This run uses the IHP SG13G2 PDK with a modified .lib file. The gates' delay, capacitance and power values were changed, so the results differ from those of the original IHP SG13G2. The other PDK files (.lef, .gds, wire RC) are unchanged.

### config.mk
export PLATFORM = ihp-sg13g2
export DESIGN_NAME = filtro_scheduler
export DESIGN_NICKNAME = d
export VERILOG_FILES = /design/src/rtl/filtro_scheduler_pkg.sv /design/src/rtl/filtro_canal_captura.sv /design/src/rtl/filtro_scheduler.sv
export SDC_FILE = /design/constraint.sdc
export NUM_CORES = 1
export LEC_CHECK = 0
export BUFFER_PORTS_ARGS = -buffer_cell sg13g2_buf_2
export CAP_MARGIN = 15
export CORE_UTILIZATION = 48
export DETAILED_ROUTE_END_ITERATION = 7
export GPL_ROUTABILITY_DRIVEN = 0
export LIB_FILES = /design/modified/sg13g2_stdcell_typ_1p20V_25C.lib
export PLACE_DENSITY = 0.87
export SLEW_MARGIN = 5
export SYNTH_ARGS = -nofsm -noshare
export SYNTH_HDL_FRONTEND = slang
export SYNTH_HIERARCHICAL = 1
export SYNTH_SLANG_ARGS = --single-unit
export TNS_END_PERCENT = 50
### constraint.sdc
create_clock -name clk -period 0.8 [get_ports clk]
set_clock_uncertainty 0.05 [all_clocks]
set_input_delay 0.12 -clock clk [delete_from_list [all_inputs] [get_ports clk]]
set_output_delay 0.12 -clock clk [all_outputs]
set_load 0.03 [all_outputs]
### src/rtl/filtro_scheduler_pkg.sv
// Shared constants for the two-channel filter scheduler:
// default sample width, default tap count, FSM state encodings.
package filtro_scheduler_pkg;

  localparam int ancho      = 12;
  localparam int N_TAPS_DEF = 5;
  localparam int TAP_W      = 3;

  typedef enum logic [2:0] {
    ST_IDLE  = 3'd0,
    ST_LOAD  = 3'd1,
    ST_MAC   = 3'd2,
    ST_SHIFT = 3'd3,
    ST_DONE  = 3'd4
  } fsm_t;

endpackage

### src/rtl/filtro_canal_captura.sv
// Per-channel capture: sample buffer, pending bit, sticky overrun
// flag and (with FILTRO_OVERRUN_CNT_EN) a saturating 8-bit counter.
// Ports: clk, reset (async, active-low), i_tick/i_uk (sample strobe),
// i_clr (served by scheduler), o_buf, o_pend, o_ovr, [o_ovr_cnt].
module filtro_canal_captura
  import filtro_scheduler_pkg::*;
#(
  parameter int ANCHO = ancho
) (
  input  logic             clk,
  input  logic             reset,
  input  logic             i_tick,
  input  logic [ANCHO-1:0] i_uk,
  input  logic             i_clr,
  output logic [ANCHO-1:0] o_buf,
  output logic             o_pend,
  output logic             o_ovr
`ifdef FILTRO_OVERRUN_CNT_EN
  ,
  output logic [7:0]       o_ovr_cnt
`endif
);

  logic [ANCHO-1:0] r_buf;
  logic             r_pend;
  logic             r_ovr;
  logic             w_ovr_evt;

  // A tick landing on the clear cycle is a fresh sample, not a loss.
  assign w_ovr_evt = i_tick & r_pend & ~i_clr;

  always_ff @(posedge clk or negedge reset) begin
    if (!reset) begin
      r_buf  <= '0;
      r_pend <= 1'b0;
      r_ovr  <= 1'b0;
    end else begin
      if (i_tick) begin
        r_buf  <= i_uk;
        r_pend <= 1'b1;
      end else if (i_clr) begin
        r_pend <= 1'b0;
      end
      if (w_ovr_evt) r_ovr <= 1'b1;
    end
  end

`ifdef FILTRO_OVERRUN_CNT_EN
  logic [7:0] r_cnt;

  always_ff @(posedge clk or negedge reset) begin
    if (!reset) begin
      r_cnt <= '0;
    end else if (w_ovr_evt && r_cnt != 8'hFF) begin
      r_cnt <= r_cnt + 8'd1;
    end
  end

  assign o_ovr_cnt = r_cnt;
`endif

  assign o_buf  = r_buf;
  assign o_pend = r_pend;
  assign o_ovr  = r_ovr;

endmodule

### src/rtl/filtro_scheduler.sv
// Round-robin scheduler sharing one MAC filter datapath between
// channels A and B: IDLE->LOAD->MAC(N_TAPS)->SHIFT->DONE.
// Ports: clk, reset (async, active-low), rx_done_tick_a/b, uk_a/b in;
// mac_uk, ch_sel, tap_sel, acc_clr, acc_en, hist_shift, listo,
// ch_done, overrun_a/b out; ovr_cnt_a/b with FILTRO_OVERRUN_CNT_EN.
module filtro_scheduler
  import filtro_scheduler_pkg::*;
#(
  parameter int ANCHO  = ancho,
  parameter int N_TAPS = N_TAPS_DEF
) (
  input  logic             clk,
  input  logic             reset,
  input  logic             rx_done_tick_a,
  input  logic             rx_done_tick_b,
  input  logic [ANCHO-1:0] uk_a,
  input  logic [ANCHO-1:0] uk_b,
  output logic [ANCHO-1:0] mac_uk,
  output logic             ch_sel,
  output logic [2:0]       tap_sel,
  output logic             acc_clr,
  output logic             acc_en,
  output logic             hist_shift,
  output logic             listo,
  output logic             ch_done,
  output logic             overrun_a,
  output logic             overrun_b
`ifdef FILTRO_OVERRUN_CNT_EN
  ,
  output logic [7:0]       ovr_cnt_a,
  output logic [7:0]       ovr_cnt_b
`endif
);

  localparam logic [TAP_W-1:0] TAP_LAST = TAP_W'(N_TAPS - 1);

  fsm_t             r_state;
  fsm_t             w_next;
  logic             w_load;
  logic             w_pick;
  logic [ANCHO-1:0] w_buf_a;
  logic [ANCHO-1:0] w_buf_b;
  logic             w_pend_a;
  logic             w_pend_b;
  logic             w_clr_a;
  logic             w_clr_b;

  logic [ANCHO-1:0] r_mac_uk;
  logic             r_ch_sel;
  logic [2:0]       r_tap;
  logic             r_acc_clr;
  logic             r_acc_en;
  logic             r_hist;
  logic             r_listo;
  logic             r_ch_done;
  logic             r_prio;

  assign w_clr_a = (r_state == ST_DONE) & ~r_ch_sel;
  assign w_clr_b = (r_state == ST_DONE) &  r_ch_sel;

  filtro_canal_captura #(.ANCHO(ANCHO)) u_cap_a (
    .clk       (clk),
    .reset     (reset),
    .i_tick    (rx_done_tick_a),
    .i_uk      (uk_a),
    .i_clr     (w_clr_a),
    .o_buf     (w_buf_a),
    .o_pend    (w_pend_a),
    .o_ovr     (overrun_a)
`ifdef FILTRO_OVERRUN_CNT_EN
    ,
    .o_ovr_cnt (ovr_cnt_a)
`endif
  );

  filtro_canal_captura #(.ANCHO(ANCHO)) u_cap_b (
    .clk       (clk),
    .reset     (reset),
    .i_tick    (rx_done_tick_b),
    .i_uk      (uk_b),
    .i_clr     (w_clr_b),
    .o_buf     (w_buf_b),
    .o_pend    (w_pend_b),
    .o_ovr     (overrun_b)
`ifdef FILTRO_OVERRUN_CNT_EN
    ,
    .o_ovr_cnt (ovr_cnt_b)
`endif
  );

  always_ff @(posedge clk or negedge reset) begin
    if (!reset) r_state <= ST_IDLE;
    else        r_state <= w_next;
  end

  always_comb begin
    w_next = r_state;
    w_load = 1'b0;
    w_pick = r_ch_sel;
    unique case (r_state)
      ST_IDLE: begin
        if (w_pend_a | w_pend_b) begin
          w_load = 1'b1;
          w_next = ST_LOAD;
          // r_prio only arbitrates when both channels wait.
          if (w_pend_a & w_pend_b) w_pick = r_prio;
          else                     w_pick = w_pend_b;
        end
      end
      ST_LOAD:  w_next = ST_MAC;
      ST_MAC: begin
        if (r_tap == TAP_LAST) w_next = ST_SHIFT;
      end
      ST_SHIFT: w_next = ST_DONE;
      ST_DONE:  w_next = ST_IDLE;
      default:  w_next = ST_IDLE;
    endcase
  end

  // Strobes are decoded from the next state so they line up
  // exactly with the state they belong to, yet come from flops.
  always_ff @(posedge clk or negedge reset) begin
    if (!reset) begin
      r_mac_uk  <= '0;
      r_ch_sel  <= 1'b0;
      r_tap     <= '0;
      r_acc_clr <= 1'b0;
      r_acc_en  <= 1'b0;
      r_hist    <= 1'b0;
      r_listo   <= 1'b0;
      r_ch_done <= 1'b0;
      r_prio    <= 1'b0;
    end else begin
      r_acc_clr <= (w_next == ST_LOAD);
      r_acc_en  <= (w_next == ST_MAC);
      r_hist    <= (w_next == ST_SHIFT);
      r_listo   <= (w_next == ST_DONE);
      r_ch_done <= (w_next == ST_DONE) & r_ch_sel;
      if (r_state == ST_MAC && w_next == ST_MAC)
        r_tap <= r_tap + 3'd1;
      else
        r_tap <= '0;
      if (w_load) begin
        r_ch_sel <= w_pick;
        r_mac_uk <= w_pick ? w_buf_b : w_buf_a;
      end
      if (r_state == ST_DONE) r_prio <= ~r_ch_sel;
    end
  end

  assign mac_uk     = r_mac_uk;
  assign ch_sel     = r_ch_sel;
  assign tap_sel    = r_tap;
  assign acc_clr    = r_acc_clr;
  assign acc_en     = r_acc_en;
  assign hist_shift = r_hist;
  assign listo      = r_listo;
  assign ch_done    = r_ch_done;

endmodule

### ihp-sg13g2_excerpts/config.mk
# Some lines of ihp-sg13g2/config.mk
# A value set with ?= is a default, which the design's own settings replace.
export DONT_USE_CELLS += \
sg13g2_lgcp_1 \
sg13g2_sighold \
sg13g2_slgcp_1 \
sg13g2_dfrbp_2
export CORE_MARGIN ?= 17.5
export PLACE_DENSITY ?= 0.65
export MIN_ROUTING_LAYER    ?= Metal2
export MAX_ROUTING_LAYER    ?= Metal5
### ihp-sg13g2_excerpts/tech.lef
# Some lines of ihp-sg13g2/lef/sg13g2_tech.lef
LAYER Metal1
  TYPE ROUTING ;
  DIRECTION HORIZONTAL ;
  PITCH 0.42 ;
  WIDTH 0.16 ;
END Metal1
LAYER Metal2
  TYPE ROUTING ;
  DIRECTION VERTICAL ;
  PITCH 0.48 ;
  WIDTH 0.20 ;
END Metal2
LAYER Metal3
  TYPE ROUTING ;
  DIRECTION HORIZONTAL ;
  PITCH 0.42 ;
  WIDTH 0.20 ;
END Metal3
LAYER Metal4
  TYPE ROUTING ;
  DIRECTION VERTICAL ;
  PITCH 0.48 ;
  WIDTH 0.20 ;
END Metal4
LAYER Metal5
  TYPE ROUTING ;
  DIRECTION HORIZONTAL ;
  PITCH 0.42 ;
  WIDTH 0.20 ;
END Metal5
# Some lines of ihp-sg13g2/lef/sg13g2_stdcell.lef
SITE CoreSite
  CLASS CORE ;
  SIZE 0.48 BY 3.78 ;
END CoreSite
### ihp-sg13g2_excerpts/setRC.tcl
# Some lines of ihp-sg13g2/setRC.tcl
# kohm/um and pF/um, for estimates until the routed wires are extracted.
set_layer_rc -layer Metal2 -resistance 2.53519E-03 -capacitance 1.69121E-04
set_layer_rc -layer Metal3 -resistance 1.54329E-03 -capacitance 1.82832E-04
set_layer_rc -layer Metal4 -resistance 6.31424E-04 -capacitance 1.66454E-04
set_layer_rc -layer Metal5 -resistance 6.84051E-04 -capacitance 8.57431E-05
set_wire_rc -signal -resistance 2.07259E-03 -capacitance 1.73072E-04
set_wire_rc -clock -resistance 2.48603E-03 -capacitance 1.44812E-04
### ihp-sg13g2_excerpts/modified/cells.lib
/* Modified .lib (not the original IHP SG13G2 values) */
/* Excerpt of the modified library that the flow read. Cells: for some kinds of gate, the type with
   the most total area after synthesis of run 1. Some cells of the worst setup path after synthesis
   of run 1 are included. Some of that path's arcs have their delay table, with only the index
   points near the path's slews and loads. Where several tables fit an arc's edges, the slowest sets
   its delay; tables that set no delay on this path are left out. The other tables are samples, cut
   to their first index points. Other cells, attributes and tables are omitted. */
/* /design/modified/sg13g2_stdcell_typ_1p20V_25C.lib (modified) */
library (sg13g2_stdcell_typ_1p20V_25C) {
  delay_model : table_lookup;
  capacitive_load_unit (1,pf);
  leakage_power_unit : "1pW";
  time_unit : "1ns";
  voltage_unit : "1V";
  nom_voltage : 1.2;
  power_lut_template (POWER_7x7ds1) {
    variable_1 : input_transition_time;
    variable_2 : total_output_net_capacitance;
  }
  lu_table_template (TIMING_DELAY_7x7ds1) {
    variable_1 : input_net_transition;
    variable_2 : total_output_net_capacitance;
  }
  power_lut_template (passive_POWER_7x1ds1) {
    variable_1 : input_transition_time;
  }
  cell (sg13g2_a22oi_1) {
    area : 10.8486;
    cell_leakage_power : 66.6552;
    pin (Y) {
      direction : "output";
      function : "!((A1*A2)+(B1*B2))";
      timing () {
        related_pin : "B1";
        timing_sense : negative_unate;
        timing_type : combinational;
        when : "(A1 * !A2)";
        cell_fall (TIMING_DELAY_7x7ds1) {
          index_1 ("0.0966, 0.174");
          index_2 ("0.001, 0.0234");
          values ( \
            "0.057265, 0.149402", \
            "0.0710596, 0.177193" \
          );
        }
      }
    }
    pin (A1) {
      direction : "input";
      capacitance : 0.00338293;
      rise_capacitance : 0.00335782;
      fall_capacitance : 0.00340805;
    }
    pin (A2) {
      direction : "input";
      capacitance : 0.0033743;
      rise_capacitance : 0.0034303;
      fall_capacitance : 0.00331832;
    }
    pin (B1) {
      direction : "input";
      capacitance : 0.00331128;
      rise_capacitance : 0.0034608;
      fall_capacitance : 0.00316176;
    }
    pin (B2) {
      direction : "input";
      capacitance : 0.00328678;
      rise_capacitance : 0.00335588;
      fall_capacitance : 0.00321768;
    }
  }
  cell (sg13g2_and2_1) {
    area : 9.072;
    cell_leakage_power : 107.336;
    pin (X) {
      direction : "output";
      function : "(A*B)";
    }
    pin (A) {
      direction : "input";
      capacitance : 0.00294937;
      rise_capacitance : 0.00295147;
      fall_capacitance : 0.00294726;
    }
    pin (B) {
      direction : "input";
      capacitance : 0.0029419;
      rise_capacitance : 0.00300382;
      fall_capacitance : 0.00287998;
    }
  }
  cell (sg13g2_and3_2) {
    area : 12.7008;
    pin (X) {
      direction : "output";
      function : "(A*B*C)";
      timing () {
        related_pin : "B";
        timing_sense : positive_unate;
        timing_type : combinational;
        cell_rise (TIMING_DELAY_7x7ds1) {
          index_1 ("0.0186, 0.0966, 0.174");
          index_2 ("0.001, 0.0468");
          values ( \
            "0.0787111, 0.136529", \
            "0.0998296, 0.157905", \
            "0.116661, 0.175694" \
          );
        }
      }
    }
    pin (A) {
      direction : "input";
      capacitance : 0.00296317;
      rise_capacitance : 0.00295885;
      fall_capacitance : 0.0029675;
    }
    pin (B) {
      direction : "input";
      capacitance : 0.00292779;
      rise_capacitance : 0.00298216;
      fall_capacitance : 0.00287342;
    }
    pin (C) {
      direction : "input";
      capacitance : 0.00293229;
      rise_capacitance : 0.00299971;
      fall_capacitance : 0.00286488;
    }
  }
  cell (sg13g2_buf_1) {
    area : 7.2576;
    pin (X) {
      direction : "output";
      function : "A";
      timing () {
        related_pin : "A";
        timing_sense : positive_unate;
        timing_type : combinational;
        cell_rise (TIMING_DELAY_7x7ds1) {
          index_1 ("0.0186, 0.0966, 0.174");
          index_2 ("0.0234, 0.039");
          values ( \
            "0.0830268, 0.114402", \
            "0.107444, 0.13887", \
            "0.122961, 0.154327" \
          );
        }
      }
    }
    pin (A) {
      direction : "input";
      capacitance : 0.00296504;
      rise_capacitance : 0.00300348;
      fall_capacitance : 0.00292661;
    }
  }
  cell (sg13g2_buf_8) {
    area : 23.5872;
    cell_leakage_power : 609.567;
    pin (X) {
      direction : "output";
      function : "A";
    }
    pin (A) {
      direction : "input";
      capacitance : 0.0112212;
      rise_capacitance : 0.0114086;
      fall_capacitance : 0.0110338;
    }
  }
  cell (sg13g2_dfrbpq_1) {
    area : 48.9888;
    cell_leakage_power : 464.57;
    pin (Q) {
      direction : "output";
      function : "IQ";
      timing () {
        related_pin : "CLK";
        timing_sense : non_unate;
        timing_type : rising_edge;
        cell_fall (TIMING_DELAY_7x7ds1) {
          index_1 ("0.0186, 0.0966");
          index_2 ("0.039, 0.0648, 0.108");
          values ( \
            "0.229107, 0.282807, 0.372666", \
            "0.264707, 0.318379, 0.408095" \
          );
        }
      }
    }
    pin (CLK) {
      direction : "input";
      capacitance : 0.00268659;
      rise_capacitance : 0.00288027;
      fall_capacitance : 0.00246063;
      internal_power () {
        rise_power (passive_POWER_7x1ds1) {
          index_1 ("0.0186, 0.0966, 0.174");
          values ( \
            "0.0162388, 0.0156709, 0.0157097" \
          );
        }
      }
    }
    pin (D) {
      direction : "input";
      capacitance : 0.00137703;
      rise_capacitance : 0.00136724;
      fall_capacitance : 0.00138683;
    }
    pin (RESET_B) {
      direction : "input";
      capacitance : 0.00493406;
      rise_capacitance : 0.00494369;
      fall_capacitance : 0.00492603;
    }
    ff (IQ,IQN) {
      clear : "RESET_B'";
      clocked_on : "CLK";
      next_state : "D";
    }
  }
  cell (sg13g2_inv_1) {
    area : 5.4432;
    cell_leakage_power : 35.9118;
    pin (Y) {
      direction : "output";
      function : "!(A)";
      timing () {
        related_pin : "A";
        timing_sense : negative_unate;
        timing_type : combinational;
        cell_rise (TIMING_DELAY_7x7ds1) {
          index_1 ("0.0186, 0.0966, 0.174");
          index_2 ("0.001, 0.0234");
          values ( \
            "0.0193308, 0.0798031", \
            "0.0374434, 0.119736", \
            "0.0464917, 0.151368" \
          );
        }
      }
    }
    pin (A) {
      direction : "input";
      capacitance : 0.00395708;
      rise_capacitance : 0.0040285;
      fall_capacitance : 0.00388568;
    }
  }
  cell (sg13g2_mux2_1) {
    area : 18.144;
    cell_leakage_power : 226.632;
    pin (X) {
      direction : "output";
      function : "(!S*A0)+(S*A1)";
      timing () {
        related_pin : "A0";
        timing_sense : positive_unate;
        timing_type : combinational;
        cell_rise (TIMING_DELAY_7x7ds1) {
          index_1 ("0.0186, 0.0966");
          index_2 ("0.001, 0.0234, 0.039");
          values ( \
            "0.0614324, 0.116346, 0.150862", \
            "0.0890472, 0.144219, 0.178811" \
          );
        }
      }
      internal_power () {
        related_pin : "S";
        rise_power (POWER_7x7ds1) {
          index_1 ("0.0186, 0.0966, 0.174");
          index_2 ("0.001, 0.0234");
          values ( \
            "0.0149767, 0.0156047", \
            "0.014826, 0.0154221", \
            "0.0147745, 0.0152538" \
          );
        }
      }
    }
    pin (A0) {
      direction : "input";
      capacitance : 0.00372594;
      rise_capacitance : 0.00378283;
      fall_capacitance : 0.00366903;
    }
    pin (A1) {
      direction : "input";
      capacitance : 0.00386538;
      rise_capacitance : 0.00392205;
      fall_capacitance : 0.00380871;
    }
    pin (S) {
      direction : "input";
      capacitance : 0.00676742;
      rise_capacitance : 0.00682943;
      fall_capacitance : 0.0067054;
    }
  }
  cell (sg13g2_nand2b_2) {
    area : 14.5152;
    cell_leakage_power : 130.996;
    pin (Y) {
      direction : "output";
      function : "!(!A_N*B)";
      timing () {
        related_pin : "A_N";
        timing_sense : positive_unate;
        timing_type : combinational;
        cell_rise (TIMING_DELAY_7x7ds1) {
          index_1 ("0.0186, 0.0966");
          index_2 ("0.001, 0.0468");
          values ( \
            "0.0665424, 0.133505", \
            "0.105168, 0.172747" \
          );
        }
      }
    }
    pin (A_N) {
      direction : "input";
      capacitance : 0.00237565;
      rise_capacitance : 0.00241066;
      fall_capacitance : 0.00234066;
    }
    pin (B) {
      direction : "input";
      capacitance : 0.00606491;
      rise_capacitance : 0.00616505;
      fall_capacitance : 0.00596478;
    }
  }
  cell (sg13g2_nor2_1) {
    area : 7.2576;
    cell_leakage_power : 38.1448;
    pin (Y) {
      direction : "output";
      function : "!(A+B)";
    }
    pin (A) {
      direction : "input";
      capacitance : 0.00334475;
      rise_capacitance : 0.0033134;
      fall_capacitance : 0.0033761;
    }
    pin (B) {
      direction : "input";
      capacitance : 0.00321097;
      rise_capacitance : 0.00329205;
      fall_capacitance : 0.00312987;
    }
  }
  cell (sg13g2_nor3_2) {
    area : 16.3296;
    pin (Y) {
      direction : "output";
      function : "!(A+B+C)";
      timing () {
        related_pin : "C";
        timing_sense : negative_unate;
        timing_type : combinational;
        cell_rise (TIMING_DELAY_7x7ds1) {
          index_1 ("0.0966, 0.174");
          index_2 ("0.001, 0.0468, 0.078");
          values ( \
            "0.0549266, 0.223443, 0.332423", \
            "0.066195, 0.247624, 0.356559" \
          );
        }
      }
    }
    pin (A) {
      direction : "input";
      capacitance : 0.00633566;
      rise_capacitance : 0.0062633;
      fall_capacitance : 0.00640802;
    }
    pin (B) {
      direction : "input";
      capacitance : 0.00632698;
      rise_capacitance : 0.00632517;
      fall_capacitance : 0.00632878;
    }
    pin (C) {
      direction : "input";
      capacitance : 0.00612904;
      rise_capacitance : 0.00631747;
      fall_capacitance : 0.00594059;
    }
  }
  cell (sg13g2_o21ai_1) {
    area : 9.072;
    cell_leakage_power : 101.312;
    pin (Y) {
      direction : "output";
      function : "!((A1+A2)*B1)";
      timing () {
        related_pin : "B1";
        timing_sense : negative_unate;
        timing_type : combinational;
        when : "(!A1 * A2)";
        cell_rise (TIMING_DELAY_7x7ds1) {
          index_1 ("0.0186, 0.0966, 0.174");
          index_2 ("0.001, 0.0234, 0.039");
          values ( \
            "0.032502, 0.12879, 0.193627", \
            "0.0619901, 0.182597, 0.248844", \
            "0.0775153, 0.227478, 0.299151" \
          );
        }
      }
      internal_power () {
        related_pin : "B1";
        rise_power (POWER_7x7ds1) {
          index_1 ("0.0186, 0.0966");
          index_2 ("0.001, 0.0234");
          values ( \
            "0.00284813, 0.00371182", \
            "0.0025902, 0.00331488" \
          );
        }
      }
    }
    pin (A1) {
      direction : "input";
      capacitance : 0.00384357;
      rise_capacitance : 0.00394917;
      fall_capacitance : 0.00373797;
    }
    pin (A2) {
      direction : "input";
      capacitance : 0.00380828;
      rise_capacitance : 0.0040214;
      fall_capacitance : 0.00359517;
    }
    pin (B1) {
      direction : "input";
      capacitance : 0.00365898;
      rise_capacitance : 0.00376157;
      fall_capacitance : 0.00355639;
    }
  }
  cell (sg13g2_xnor2_1) {
    area : 14.5152;
    cell_leakage_power : 153.866;
    pin (Y) {
      direction : "output";
      function : "!(A^B)";
      timing () {
        related_pin : "A";
        timing_sense : non_unate;
        timing_type : combinational;
        cell_rise (TIMING_DELAY_7x7ds1) {
          index_1 ("0.0186, 0.0966");
          index_2 ("0.001, 0.0234, 0.039");
          values ( \
            "0.0669072, 0.22929, 0.339907", \
            "0.100783, 0.268857, 0.379921" \
          );
        }
      }
    }
    pin (A) {
      direction : "input";
      capacitance : 0.00584666;
      rise_capacitance : 0.00588118;
      fall_capacitance : 0.00581214;
    }
    pin (B) {
      direction : "input";
      capacitance : 0.00529184;
      rise_capacitance : 0.00531399;
      fall_capacitance : 0.00526969;
    }
  }
}
(results with the modified .lib)
# The excerpt's cells in the synthesized netlist of run 1
[synth_cell_usage] lib_cell="dfrbpq_1" count=52 area_um2=2547.4
[synth_cell_usage] lib_cell="mux2_1" count=27 area_um2=489.9
[synth_cell_usage] lib_cell="o21ai_1" count=13 area_um2=117.9
[synth_cell_usage] lib_cell="a22oi_1" count=10 area_um2=108.5
[synth_cell_usage] lib_cell="inv_1" count=16 area_um2=87.1
[synth_cell_usage] lib_cell="nand2b_2" count=5 area_um2=72.6
[synth_cell_usage] lib_cell="nor2_1" count=7 area_um2=50.8
[synth_cell_usage] lib_cell="buf_8" count=2 area_um2=47.2
[synth_cell_usage] lib_cell="xnor2_1" count=2 area_um2=29.0
[synth_cell_usage] lib_cell="and2_1" count=2 area_um2=18.1
[synth_cell_usage] lib_cell="nor3_2" count=1 area_um2=16.3
[synth_cell_usage] lib_cell="and3_2" count=1 area_um2=12.7
[synth_cell_usage] lib_cell="buf_1" count=1 area_um2=7.3
[synth_cell_usage] lib_cell="other types (10)" count=20 area_um2=192.3
[synth_cell_usage] lib_cell="total" count=159 area_um2=3797.2

# Worst setup path after synthesis of run 1, arc by arc
# No wires, ideal clock.
[synth_path_start] path_kind="register to register" launch_clock_arrival_ns=0.0000
[synth_arcs] lib_cell="dfrbpq_1" arc="CLK to Q" edge_in_out="rise to fall" input_slew_ns=0.0000 fanout=6 output_load_pF=0.0484 arc_delay_ns=0.2402 t_out_ns=0.2402
[synth_arcs] lib_cell="nor3_2" arc="C to Y" edge_in_out="fall to rise" input_slew_ns=0.1439 fanout=2 output_load_pF=0.0092 arc_delay_ns=0.0932 t_out_ns=0.3334
[synth_arcs] lib_cell="and3_2" arc="B to X" edge_in_out="rise to rise" input_slew_ns=0.0873 fanout=5 output_load_pF=0.0156 arc_delay_ns=0.1158 t_out_ns=0.4492
[synth_arcs] lib_cell="buf_1" arc="A to X" edge_in_out="rise to rise" input_slew_ns=0.0381 fanout=10 output_load_pF=0.0341 arc_delay_ns=0.1106 t_out_ns=0.5598
[synth_arcs] lib_cell="a22oi_1" arc="B1 to Y" edge_in_out="rise to fall" input_slew_ns=0.1057 fanout=1 output_load_pF=0.0036 arc_delay_ns=0.0696 t_out_ns=0.6294
[synth_arcs] lib_cell="o21ai_1" arc="B1 to Y" edge_in_out="fall to rise" input_slew_ns=0.0589 fanout=1 output_load_pF=0.0014 arc_delay_ns=0.0495 t_out_ns=0.6790
[synth_capture] arrival_ns=0.6790 t_required_ns=0.6274 path_slack_ns=-0.0516

(results with the modified .lib)
==> results of run 1 <==
-- metal layers --
metal	routed length, um	vias to the layer above	part of all wire [%]	track usage [%]
Metal5	0	-	0	0
Metal1	-	757	-	-
Metal4	107	0	1.6	0
Metal3	2640	12	40	8.26
Metal2	3870	638	59	17.7
-- cell families after synthesis --
kind of cell	synth area share (%)
AOI/OAI and AO/OA	7.59
muxes	12.9
buffers and inverters	4.63
and+or+nand+nor	7.02
DFF	67.1
xor gates and xnor gates	0.765
-- cells in the final DEF, fill, tap and decap left out --
| master | count |
|---|---|
| a21oi_1 | 4 |
| a21o_1 | 2 |
| inv_4 | 1 |
| and2_1 | 2 |
| and3_2 | 1 |
| nor3_2 | 1 |
| nand2_1 | 3 |
| and3_1 | 1 |
| buf_2 | 54 |
| nor2b_1 | 1 |
| o21ai_1 | 13 |
| nor2_1 | 6 |
| buf_1 | 26 |
| buf_8 | 2 |
| a22oi_1 | 10 |
| nand2b_2 | 5 |
| buf_4 | 12 |
| mux2_1 | 27 |
| nand2_2 | 1 |
| dfrbpq_2 | 1 |
| xnor2_1 | 2 |
| nor2b_2 | 2 |
| nor3_1 | 1 |
| nor2_2 | 1 |
| dfrbpq_1 | 51 |
| inv_1 | 16 |
| nand2b_1 | 2 |
-- power by group through the flow --
stage / Clock, uW / Combinational [uW] / Sequential [uW]
finish: 1030 / 2340 / 6660
global route: 1150 / 2510 / 6710
CTS: 1040 / 2380 / 6660
detailed placement: 0 / 2300 / 6700
global placement: 0 / 2240 / 6680
floorplan: 0 / 1150 / 7050
-- path summary, 6_finish.rpt --
check / start / to / slack (ns) / cells after the start
min: uk_a[4] / u_cap_a/o_buf[4]$_DFFE_PN0P_ / 0.05 / 2
max reg2reg: listo$_DFF_PN0_ / mac_uk[1]$_DFFE_PN0P_ / -0.04 / 6
max: listo$_DFF_PN0_ / mac_uk[1]$_DFFE_PN0P_ / -0.04 / 6
max in group asynchronous: reset / acc_en$_DFF_PN0_ / 0.37 / 3
min in group asynchronous: reset / u_cap_a/o_buf[2]$_DFFE_PN0P_ / 0.12 / 1
min reg2reg: mac_uk[10]$_DFFE_PN0P_ / mac_uk[10]$_DFFE_PN0P_ / 0.24 / 1
-- worst max-delay path, delay by kind of cell (launching register included) --
kind	cells	cell delay (ns)
AOI/OAI and AO/OA	1	0.11
buffers and inverters	2	0.11
DFF	1	0.18
and+or+nand+nor	3	0.27
-- what timing repair did --
item                                    in CTS  in global routing
hold buffers                                 0                  0
endpoints found under the setup margin      12                 17
gates cloned                                 0                  0
pin swaps                                    5                  1
setup buffers                                2                  0
endpoints found under the hold margin        0                  0
gates resized for setup                      6                  2
-- final cells by class --
cell class,instances,area (um^2)
Timing Repair Buffer,78,719
Sequential cell,52,2550
Clock buffer,16,181
Fill cell,381,3040
Multi-Input combinational cell,85,1090
Inverter,17,98.0
-- metrics by stage --
step | instances | hold slack, ns | setup TNS, ns | power, uW
floorplan | 159 | 0.161 | -0.0211 | 8200
global placement | 232 | 0.221 | 0 | 8930
detailed placement | 232 | 0.224 | -0.258 | 9010
CTS | 250 | 0.0436 | -0.325 | 10100
global route | 248 | 0.0349 | -0.900 | 10400
finish | 248 | 0.0489 | -0.243 | 10000
-- flip-flops by register name (all words and copies together), names as in the netlist --
name,cells
acc_en,1
r_prio,1
u_cap_b/o_buf,12
u_cap_a/o_ovr,1
hist_shift,1
acc_clr,1
mac_uk,12
u_cap_b/o_pend,1
u_cap_b/o_ovr,1
u_cap_a/o_buf,12
r_state,2
listo,1
ch_done,1
u_cap_a/o_pend,1
ch_sel,1
tap_sel,3
==> flow_summary_export.csv, run 1 <==
group,metric,value,unit
placement,io_buffers,50,
cts,clockBufferDepth,2,
cts,cts_tree,"built",
yosys,synth.net_count,187,
power_and_ir_drop,switching_share,21.2,%
yosys,synth_area_leaders,"dfrbpq_1 (67%), mux2_1 (13%), o21ai_1 (3.1%)",
cts,clkTransAtPathRegs,0.04,ns
timing,timing.fmax,1190,MHz
floorplanning,well_tap_count,0,
global_routing,grt_pass1_wl,10.2,mm
timing,min_period,0.842,ns
finish,fin_nets,271,
yosys,ys_warn_count,5,
cts,htree_levels,3,
floorplanning,boundaryPins,51,
floorplanning,fp.dieW,124,um
drt,via_per_inst,5.67,
cts,cts_made_buffers,9,
global_routing,grt_pass1_vias,1535,
drt,wl_per_cell,26.7,um
cts,cts_root_buf,"buf_4",
drt,totalWireLength,6.61,mm
global_routing,groute.usage.overall,6.17,%
power_and_ir_drop,leakagePower,0.149,uW
yosys,postSynthCellCount,159,
outcome,violations,"negative setup slack",
worst_hold_path,hold_class,"input port to flip-flop",
global_routing,grt_max_degree,9,
finish,layout-drive-gt1-share,32.7,%
cts,worstSkewPairLatency,0.17,ns
power_and_ir_drop,ir_drop,12.9,mV
timing,slew_violations,0,
setup_path,crit_path_end_kind,"flip-flop",
floorplanning,die-area,15400,um^2
yosys,syn_area_per_cell,23.9,um^2
yosys,synth.most_common_cell,"dfrbpq_1",
floorplanning,coreArea,7680,um^2
floorplanning,dieHeight,124,um
yosys,syn_area,3800,um^2
setup_path,critical_path.max_stage_delay,0.18,ns
yosys,synth.distinct_cells,23,
placement,placed_area,4440,um^2
global_routing,overflow,0,
flow_run,maxCapViolations,0,
setup_path,crit_top_cell,"nand2b_2",
timing,rsz0062_at_grt,"true",
finish,diodes,0,
setup_path,critPathMaxFanout,4,
drt,drc,0,
timing,setup_ws,-0.0421,ns
power_and_ir_drop,p_int,7900,uW
timing,relSlewSlack,94.1,%
power_and_ir_drop,p_clk_share,10.2,%
outcome,status,"finished, violations left",
yosys,synth_flop_cell,"dfrbpq_1",
power_and_ir_drop,pwr-share-comb,23.3,%
yosys,yosysTopAreaCell,"dfrbpq_1",
yosys,synth_common_cells,"dfrbpq_1 (52), mux2_1 (27), inv_1 (16)",
timing,drv_fanout,0,
yosys,netlist.area_leader.share,67.1,%
finish,area_delta_synth_final,22.1,%
setup_path,startpoint_type,"flip-flop",
timing,hold_viol_final,0,
drt,vias,1407,
setup_path,arrival,0.83,ns
floorplanning,initial_utilization,49.5,%
power_and_ir_drop,seqPwrFrac,66.4,%
floorplanning,num_rows,23,
yosys,synth-seq-cells,52,
setup_path,required,0.79,ns
setup_path,critical_path_class,"flip-flop to flip-flop",
global_routing,antenna_found_initial,0,
setup_path,cp_cell_sequence,"nor3_2 -> nand2b_2 -> inv_4 -> nand2b_2 -> buf_2 -> o21ai_1",
setup_path,cpMaxStageDelayCell,"dfrbpq_2",
power_and_ir_drop,cellPowerDensity,2160,nW/um^2
placement,place_ws,-0.0465,ns
placement,hpwl,5.17,mm
timing,post-route-period-util,105,%
drt,detail-route-antenna-nets,0,
drt,drt-pass1-iter-count,4,
yosys,ys_seq_area_share,67.1,%
finish,final_cell_area,4640,um^2
drt,initialDrtViolationCount,59,
finish,postLayoutCoreUtil,60.4,%
timing,setup_viol,10,
timing,worst_pin_slew,0.149,ns
power_and_ir_drop,p_switching,2120,uW
cts,cts_sinks,52,
Power figures use the tool's default switching activity.
==> inputs of run 2 (changes only) <==
--- a/config.mk
+++ b/config.mk
@@ -5,16 +5,16 @@
 export SDC_FILE = /design/constraint.sdc
 export NUM_CORES = 1
 export LEC_CHECK = 0
+export ABC_AREA = 1
 export BUFFER_PORTS_ARGS = -buffer_cell sg13g2_buf_2
 export CAP_MARGIN = 15
-export CORE_UTILIZATION = 48
+export CORE_UTILIZATION = 44
 export DETAILED_ROUTE_END_ITERATION = 7
 export GPL_ROUTABILITY_DRIVEN = 0
 export LIB_FILES = /design/modified/sg13g2_stdcell_typ_1p20V_25C.lib
-export PLACE_DENSITY = 0.87
+export PLACE_DENSITY = 0.8
 export SLEW_MARGIN = 5
 export SYNTH_ARGS = -nofsm -noshare
 export SYNTH_HDL_FRONTEND = slang
-export SYNTH_HIERARCHICAL = 1
 export SYNTH_SLANG_ARGS = --single-unit
 export TNS_END_PERCENT = 50
(results with the modified .lib)
==> run 2 against run 1 <==
  * Critical path type unchanged
  * Highest routed layer unchanged
  * Utilization decreased by 4.5 points
  * Critical path depth up 5
  * The run still ends with negative setup slack unresolved
  * Synthesized area increased by 9.7%
==> flow_summary_export.csv, run 2 <==
group,metric,value,unit
setup_path,reg2reg_to,"mac_uk[3]$_DFFE_PN0P_",
yosys,synth_mux_area_share,5.22,%
timing,drv_fanout,0,
setup_path,critical_path_class,"flip-flop to flip-flop",
timing,setup_viol,15,
setup_path,reg2regPathDepth,11,
placement,hpwl,5.66,mm
global_routing,grt_pass1_wl,11.5,mm
drt,totalWireLength,7.27,mm
yosys,synthSimpleGateAreaFrac,23.1,%
cts,clockBufferDepth,2,
worst_hold_path,min_from,"uk_b[4]",
timing,setup_ws,-0.0950,ns
worst_hold_path,whs_endpoint,"u_cap_b.o_buf[4]$_DFFE_PN0P_",
global_routing,groute.usage.overall,6.03,%
setup_path,critPathMaxFanout,5,
yosys,netlist.area_leader.share,61.1,%
global_routing,antenna_found_initial,0,
setup_path,r2r_slack,-0.1,ns
global_routing,grt_pass1_vias,1845,
yosys,synth.distinct_cells,23,
finish,postLayoutCoreUtil,55.9,%
placement,io_buffers,50,
power_and_ir_drop,p_switching,2610,uW
yosys,ys_warn_count,1,
setup_path,required,0.81,ns
drt,drc,0,
drt,via_per_inst,5.01,
worst_hold_path,holdPathStages,3,
floorplanning,dieHeight,132,um
cts,worstSkewPairLatency,0.17,ns
finish,layout-drive-gt1-share,27.9,%
power_and_ir_drop,finalPower,11100,uW
setup_path,r2r-start,"r_state[1]$_DFF_PN0_",
yosys,syn_area,4170,um^2
placement,placed_area,4880,um^2
yosys,synth_comb_area_leader,"simple AND/OR/NAND/NOR gates",
yosys,synth_common_cells,"dfrbpq_1 (52), nand2_1 (38), inv_1 (36), nor2b_1 (36), nor2_1 (24)",
cts,htree_levels,3,
power_and_ir_drop,leakagePower,0.184,uW
timing,post-route-period-util,112,%
drt,drt-metal2-wl,4.10,mm
drt,detail-route-antenna-nets,0,
floorplanning,well_tap_count,0,
finish,area_delta_synth_final,22.9,%
yosys,synth.net_count,268,
drt,initialDrtViolationCount,99,
setup_path,crit_path_end_kind,"flip-flop",
finish,final_cell_area,5120,um^2
setup_path,arrival,0.91,ns
drt,metal4_length,113,um
setup_path,startpoint_type,"flip-flop",
finish,nFillCells,504,
yosys,synth.most_common_cell,"dfrbpq_1",
finish,most-common-layout-cells,"buf_2 (59), dfrbpq_1 (48), nand2_1 (37), inv_1 (35), nor2b_1 (33)",
finish,regArea,2550,um^2
finish,fin_nets,360,
yosys,ys_seq_area_share,61.1,%
finish,final_common_cell,"buf_2",
yosys,synth_compound_gate_area_share,3.27,%
worst_hold_path,hold_class,"input port to flip-flop",
finish,diodes,0,
power_and_ir_drop,pwr-share-comb,30.7,%
outcome,status,"finished, violations left",
power_and_ir_drop,p_int,8460,uW
drt,vias,1690,
yosys,synth-seq-cells,52,
finish,stdcell_count,337,
yosys,synthXorXnorAreaFrac,0.348,%
yosys,postSynthCellCount,240,
timing,hold_viol_final,0,
global_routing,grt_max_degree,9,
cts,cts_root_buf,"buf_4",
cts,cts_sinks,52,
yosys,syn_area_per_cell,17.4,um^2
global_routing,gr-usage-metal2,16.4,%
finish,multiInputGateArea,1370,um^2
cts,cts_tree,"built",
power_and_ir_drop,switching_share,23.6,%
drt,wl_per_cell,21.6,um
timing,relSlewSlack,93.7,%
floorplanning,initial_utilization,45.5,%
floorplanning,die-area,17500,um^2
cts,clkTransAtPathRegs,0.03,ns
floorplanning,fp.dieW,132,um
power_and_ir_drop,seqPwrFrac,60.0,%
global_routing,use_metal4,0,%
floorplanning,boundaryPins,51,
yosys,synth_flop_cell,"dfrbpq_1",
power_and_ir_drop,p_clk_share,9.3,%
floorplanning,num_rows,25,
timing,min_period,0.895,ns
yosys,synth_area_leaders,"dfrbpq_1 (61%), nor2b_1 (7.8%), nand2_1 (6.6%)",
global_routing,overflow,0,
placement,place_inst,319,
power_and_ir_drop,cellPowerDensity,2160,nW/um^2
power_and_ir_drop,ir_drop,22.4,mV
cts,cts_made_buffers,9,
timing,timing.fmax,1120,MHz
global_routing,top_usage_layer,"Metal2",
outcome,violations,"negative setup slack",
timing,hold_slack,0.0404,ns
drt,drt-pass1-iter-count,4,
yosys,yosysTopAreaCell,"dfrbpq_1",
flow_run,maxCapViolations,0,
drt,metal3WireLength,3.05,mm
timing,worst_pin_slew,0.158,ns
floorplanning,coreArea,9160,um^2
global_routing,gr-usage-metal3,8.67,%
timing,slew_violations,0,
timing,rsz0062_at_grt,"true",
## run 2: layout make-up
cell class,count,share of cell area (%)
Timing Repair Buffer,88,15.8
Multi-Input combinational cell,144,26.7
Inverter,37,4.08
Sequential cell,52,49.9
Clock buffer,16,3.54
## run 2: worst max path at each step
| stage | slack [ns] | cells past startpoint | endpoint | from |
|---|---|---|---|---|
| 2_1_floorplan | -0.06 | 10 | mac_uk[10]$_DFFE_PN0P_ | listo$_DFF_PN0_ |
| 3_5_place_dp | -0.1 | 10 | mac_uk[3]$_DFFE_PN0P_ | u_cap_a.o_pend$_DFFE_PN0P_ |
| 6_report | -0.1 | 11 | mac_uk[3]$_DFFE_PN0P_ | r_state[1]$_DFF_PN0_ |
| 5_1_grt | -0.17 | 11 | mac_uk[0]$_DFFE_PN0P_ | r_state[1]$_DFF_PN0_ |
| 4_1_cts | -0.09 | 11 | mac_uk[0]$_DFFE_PN0P_ | r_state[0]$_DFF_PN0_ |
| 3_3_place_gp | -0.04 | 10 | mac_uk[1]$_DFFE_PN0P_ | u_cap_a.o_pend$_DFFE_PN0P_ |
## run 2: power by group through the flow
stage	sequential, uW	combinational, uW	clock, uW
final	6640	3400	1030
after global routing	6690	3730	1170
after CTS	6640	3360	1070
after detailed placement	6670	3290	0
after global placement	6650	3220	0
after floorplan	7010	1870	0
## run 2: worst max-delay path, cell delays in order (launching register included)
cell and delay, ns:
dfrbpq_2 0.19, nor2_2 0.06, nand2_2 0.05, nor2b_2 0.05, buf_2 0.08, nor2b_2 0.03, nor2b_2 0.06, buf_2 0.09
nor2b_1 0.03, nor2b_1 0.05, nor2b_1 0.03, inv_1 0.02
## run 2: cells by family (layout without fill, tap and decap cells)
family,Yosys count,count (layout)
AOI/OAI and AO/OA,15,15
xor gates and xnor gates,1,1
buffers and inverters,44,141
DFF,52,52
muxes,12,12
and+or+nand+nor,116,116
## run 2: metrics by stage
stage | setup slack, ns | TNS (ns)
5_1_grt | -0.172 | -1.97
3_3_place_gp | -0.0404 | -0.319
4_1_cts | -0.0895 | -0.949
2_1_floorplan | -0.0618 | -0.725
3_5_place_dp | -0.0987 | -0.925
6_report | -0.0950 | -1.08
## run 2: layer usage
metal	vias to the layer above	part of all wire [%]
Metal3	15	42
Metal4	0	1.6
Metal1	955	-
Metal2	720	56
Metal5	-	0
## run 2: repair_timing
| action | CTS | global route |
|---|---|---|
| hold buffers | 0 | 0 |
| setup endpoints to repair | 15 | 20 |
| setup buffers | 1 | 1 |
| endpoints found under the hold margin | 0 | 0 |
| pin swaps | 2 | 3 |
| gates resized for setup | 6 | 7 |
==> inputs of run 3 (changes only) <==
--- a/config.mk
+++ b/config.mk
@@ -13,6 +13,7 @@
 export GPL_ROUTABILITY_DRIVEN = 0
 export LIB_FILES = /design/modified/sg13g2_stdcell_typ_1p20V_25C.lib
 export PLACE_DENSITY = 0.8
+export SKIP_LAST_GASP = 1
 export SLEW_MARGIN = 5
 export SYNTH_ARGS = -nofsm -noshare
 export SYNTH_HDL_FRONTEND = slang
(results with the modified .lib)
==> run 3 against run 2 <==
  * The run still ends with negative setup slack unresolved
  * Non-clock buffer count unchanged
  * Worst setup slack improved by 0.0030 ns
  * Register-to-register slack is essentially flat
  * Utilization decreased by 0.079 points
  * Critical path depth stayed put
  * Die area stayed put
  * Via count increased by 0.65%
  * Combinational power hardly changed
==> flow_summary_export.csv, run 3 (synthesis results as in run 2) <==
group,metric,value,unit
outcome,status,"finished, violations left",
outcome,violations,"negative setup slack",
floorplanning,boundaryPins,51,
power_and_ir_drop,leakagePower,0.184,uW
cts,cts_made_buffers,9,
global_routing,grt_pass1_vias,1845,
cts,cts_sinks,52,
drt,vias,1701,
worst_hold_path,hold_class,"input port to flip-flop",
power_and_ir_drop,finalPower,11100,uW
setup_path,crit_path_end_kind,"flip-flop",
timing,worst_pin_slew,0.162,ns
finish,stdcell_count,337,
placement,io_buffers,50,
setup_path,cp_cell_sequence,"nor2_2 -> nand2_2 -> nor2b_2 -> buf_2 -> nor2b_2 -> nor2b_2 -> buf_2 -> nor2b_1 -> nor2b_1 -> nor2b_1 -> inv_1",
timing,setup_ws,-0.0921,ns
drt,detail-route-antenna-nets,0,
finish,final_common_cell,"buf_2",
global_routing,overflow,0,
timing,tns,-1.05,ns
floorplanning,initial_utilization,45.5,%
setup_path,critical_path_class,"flip-flop to flip-flop",
floorplanning,die-area,17500,um^2
drt,wl_per_cell,21.5,um
drt,initialDrtViolationCount,96,
finish,final_cell_area,5110,um^2
global_routing,grt_max_degree,9,
timing,post-route-period-util,112,%
setup_path,cpMaxStageDelayCell,"dfrbpq_2",
floorplanning,well_tap_count,0,
timing,timing.fmax,1120,MHz
cts,hold_buffers,0,
timing,hold_viol_final,0,
power_and_ir_drop,cellPowerDensity,2160,nW/um^2
finish,layout-drive-gt1-share,27.3,%
placement,place_inst,319,
drt,via_per_inst,5.05,
global_routing,groute.usage.overall,6.03,%
drt,totalWireLength,7.26,mm
setup_path,arrival,0.91,ns
setup_path,critical_path.max_stage_delay,0.19,ns
cts,cts_tree,"built",
global_routing,grt_pass1_wl,11.5,mm
flow_run,maxCapViolations,0,
cts,worstSkewPairLatency,0.17,ns
drt,drt-pass1-iter-count,4,
timing,rsz0062_at_grt,"true",
setup_path,required,0.81,ns
setup_path,critPathMaxFanout,5,
finish,area_delta_synth_final,22.7,%
finish,fin_nets,360,
timing,relSlewSlack,93.5,%
power_and_ir_drop,ir_drop,22.4,mV
timing,slew_violations,0,
cts,htree_levels,3,
placement,placed_area,4880,um^2
drt,drc,0,
timing,setup_viol,15,
cts,cts_root_buf,"buf_4",
floorplanning,num_rows,25,
floorplanning,coreArea,9160,um^2
global_routing,antenna_found_initial,0,
cts,clockBufferDepth,2,
floorplanning,fp.dieW,132,um
timing,min_period,0.892,ns
finish,most-common-layout-cells,"buf_2 (59), dfrbpq_1 (48), nand2_1 (37), inv_1 (35), nor2b_1 (33)",
timing,drv_fanout,0,
setup_path,startpoint_type,"flip-flop",
placement,hpwl,5.66,mm
cts,clkTransAtPathRegs,0.03,ns
finish,nFillCells,501,
finish,diodes,0,
floorplanning,dieHeight,132,um
run 3: cell count changes in the layout (fill, tap and decap cells not counted):
| cell | previous run | this run |
|---|---|---|
| nor2_1 | 20 | 22 |
| nor2_2 | 5 | 3 |
run 3: path summary, 6_finish.rpt:
path | startpoint | endpoint | slack, ns | depth (start not counted)
worst max-delay path | r_state[1]$_DFF_PN0_ | mac_uk[3]$_DFFE_PN0P_ | -0.09 | 11
worst min-delay path | uk_b[4] | u_cap_b.o_buf[4]$_DFFE_PN0P_ | 0.04 | 3
worst max register to register | r_state[1]$_DFF_PN0_ | mac_uk[3]$_DFFE_PN0P_ | -0.09 | 11
worst min register to register | tap_sel[0]$_DFF_PN0_ | tap_sel[0]$_DFF_PN0_ | 0.22 | 1
max in group asynchronous | reset | u_cap_a.o_buf[6]$_DFFE_PN0P_ | 0.35 | 3
min in group asynchronous | reset | u_cap_b.o_buf[8]$_DFFE_PN0P_ | 0.10 | 1
run 3: per-stage QoR:
step,hold slack (ns),worst slack [ns],utilization (%)
floorplan,0.161,-0.0618,-
global placement,0.199,-0.0404,53.3
detailed placement,0.209,-0.0987,53.3
CTS,0.0306,-0.0895,55.5
global route,0.0248,-0.172,55.8
finish,0.0403,-0.0921,55.8
run 3: power by group:
group	total [uW]	internal, uW	switching [uW]
Combinational	3390	1610	1780
Sequential	6640	6390	255
Clock	1030	458	569
Total	11100	8460	2600
run 3: layout make-up:
cell class                      instances  area, um^2  share of cell area [%]
Multi-Input combinational cell        144        1360                    26.6
Inverter                               37         209                    4.08
Timing Repair Buffer                   88         809                    15.8
Sequential cell                        52        2550                    50.0
Clock buffer                           16         181                    3.55
run 3: timing repair:
item	in CTS	in global routing
endpoints found under the setup margin	15	20
setup buffers	1	1
cloned	0	0
pin swaps	2	1
resized for setup	6	5
run 3: metal layers:
| metal | part of all wire (%) | routed length [um] | up-vias | GRT usage, % |
|---|---|---|---|---|
| Metal5 | 0 | 0 | - | 0 |
| Metal4 | 1.6 | 113 | 0 | 0 |
| Metal3 | 42 | 3050 | 15 | 8.67 |
| Metal2 | 56 | 4100 | 731 | 16.4 |
| Metal1 | - | - | 955 | - |
run 3: worst max-delay path: cells and delay by family, from the launching register on:
kind                   cells  cell delay [ns]
buffers and inverters      3             0.18
and+or+nand+nor            8             0.36
DFF                        1             0.19
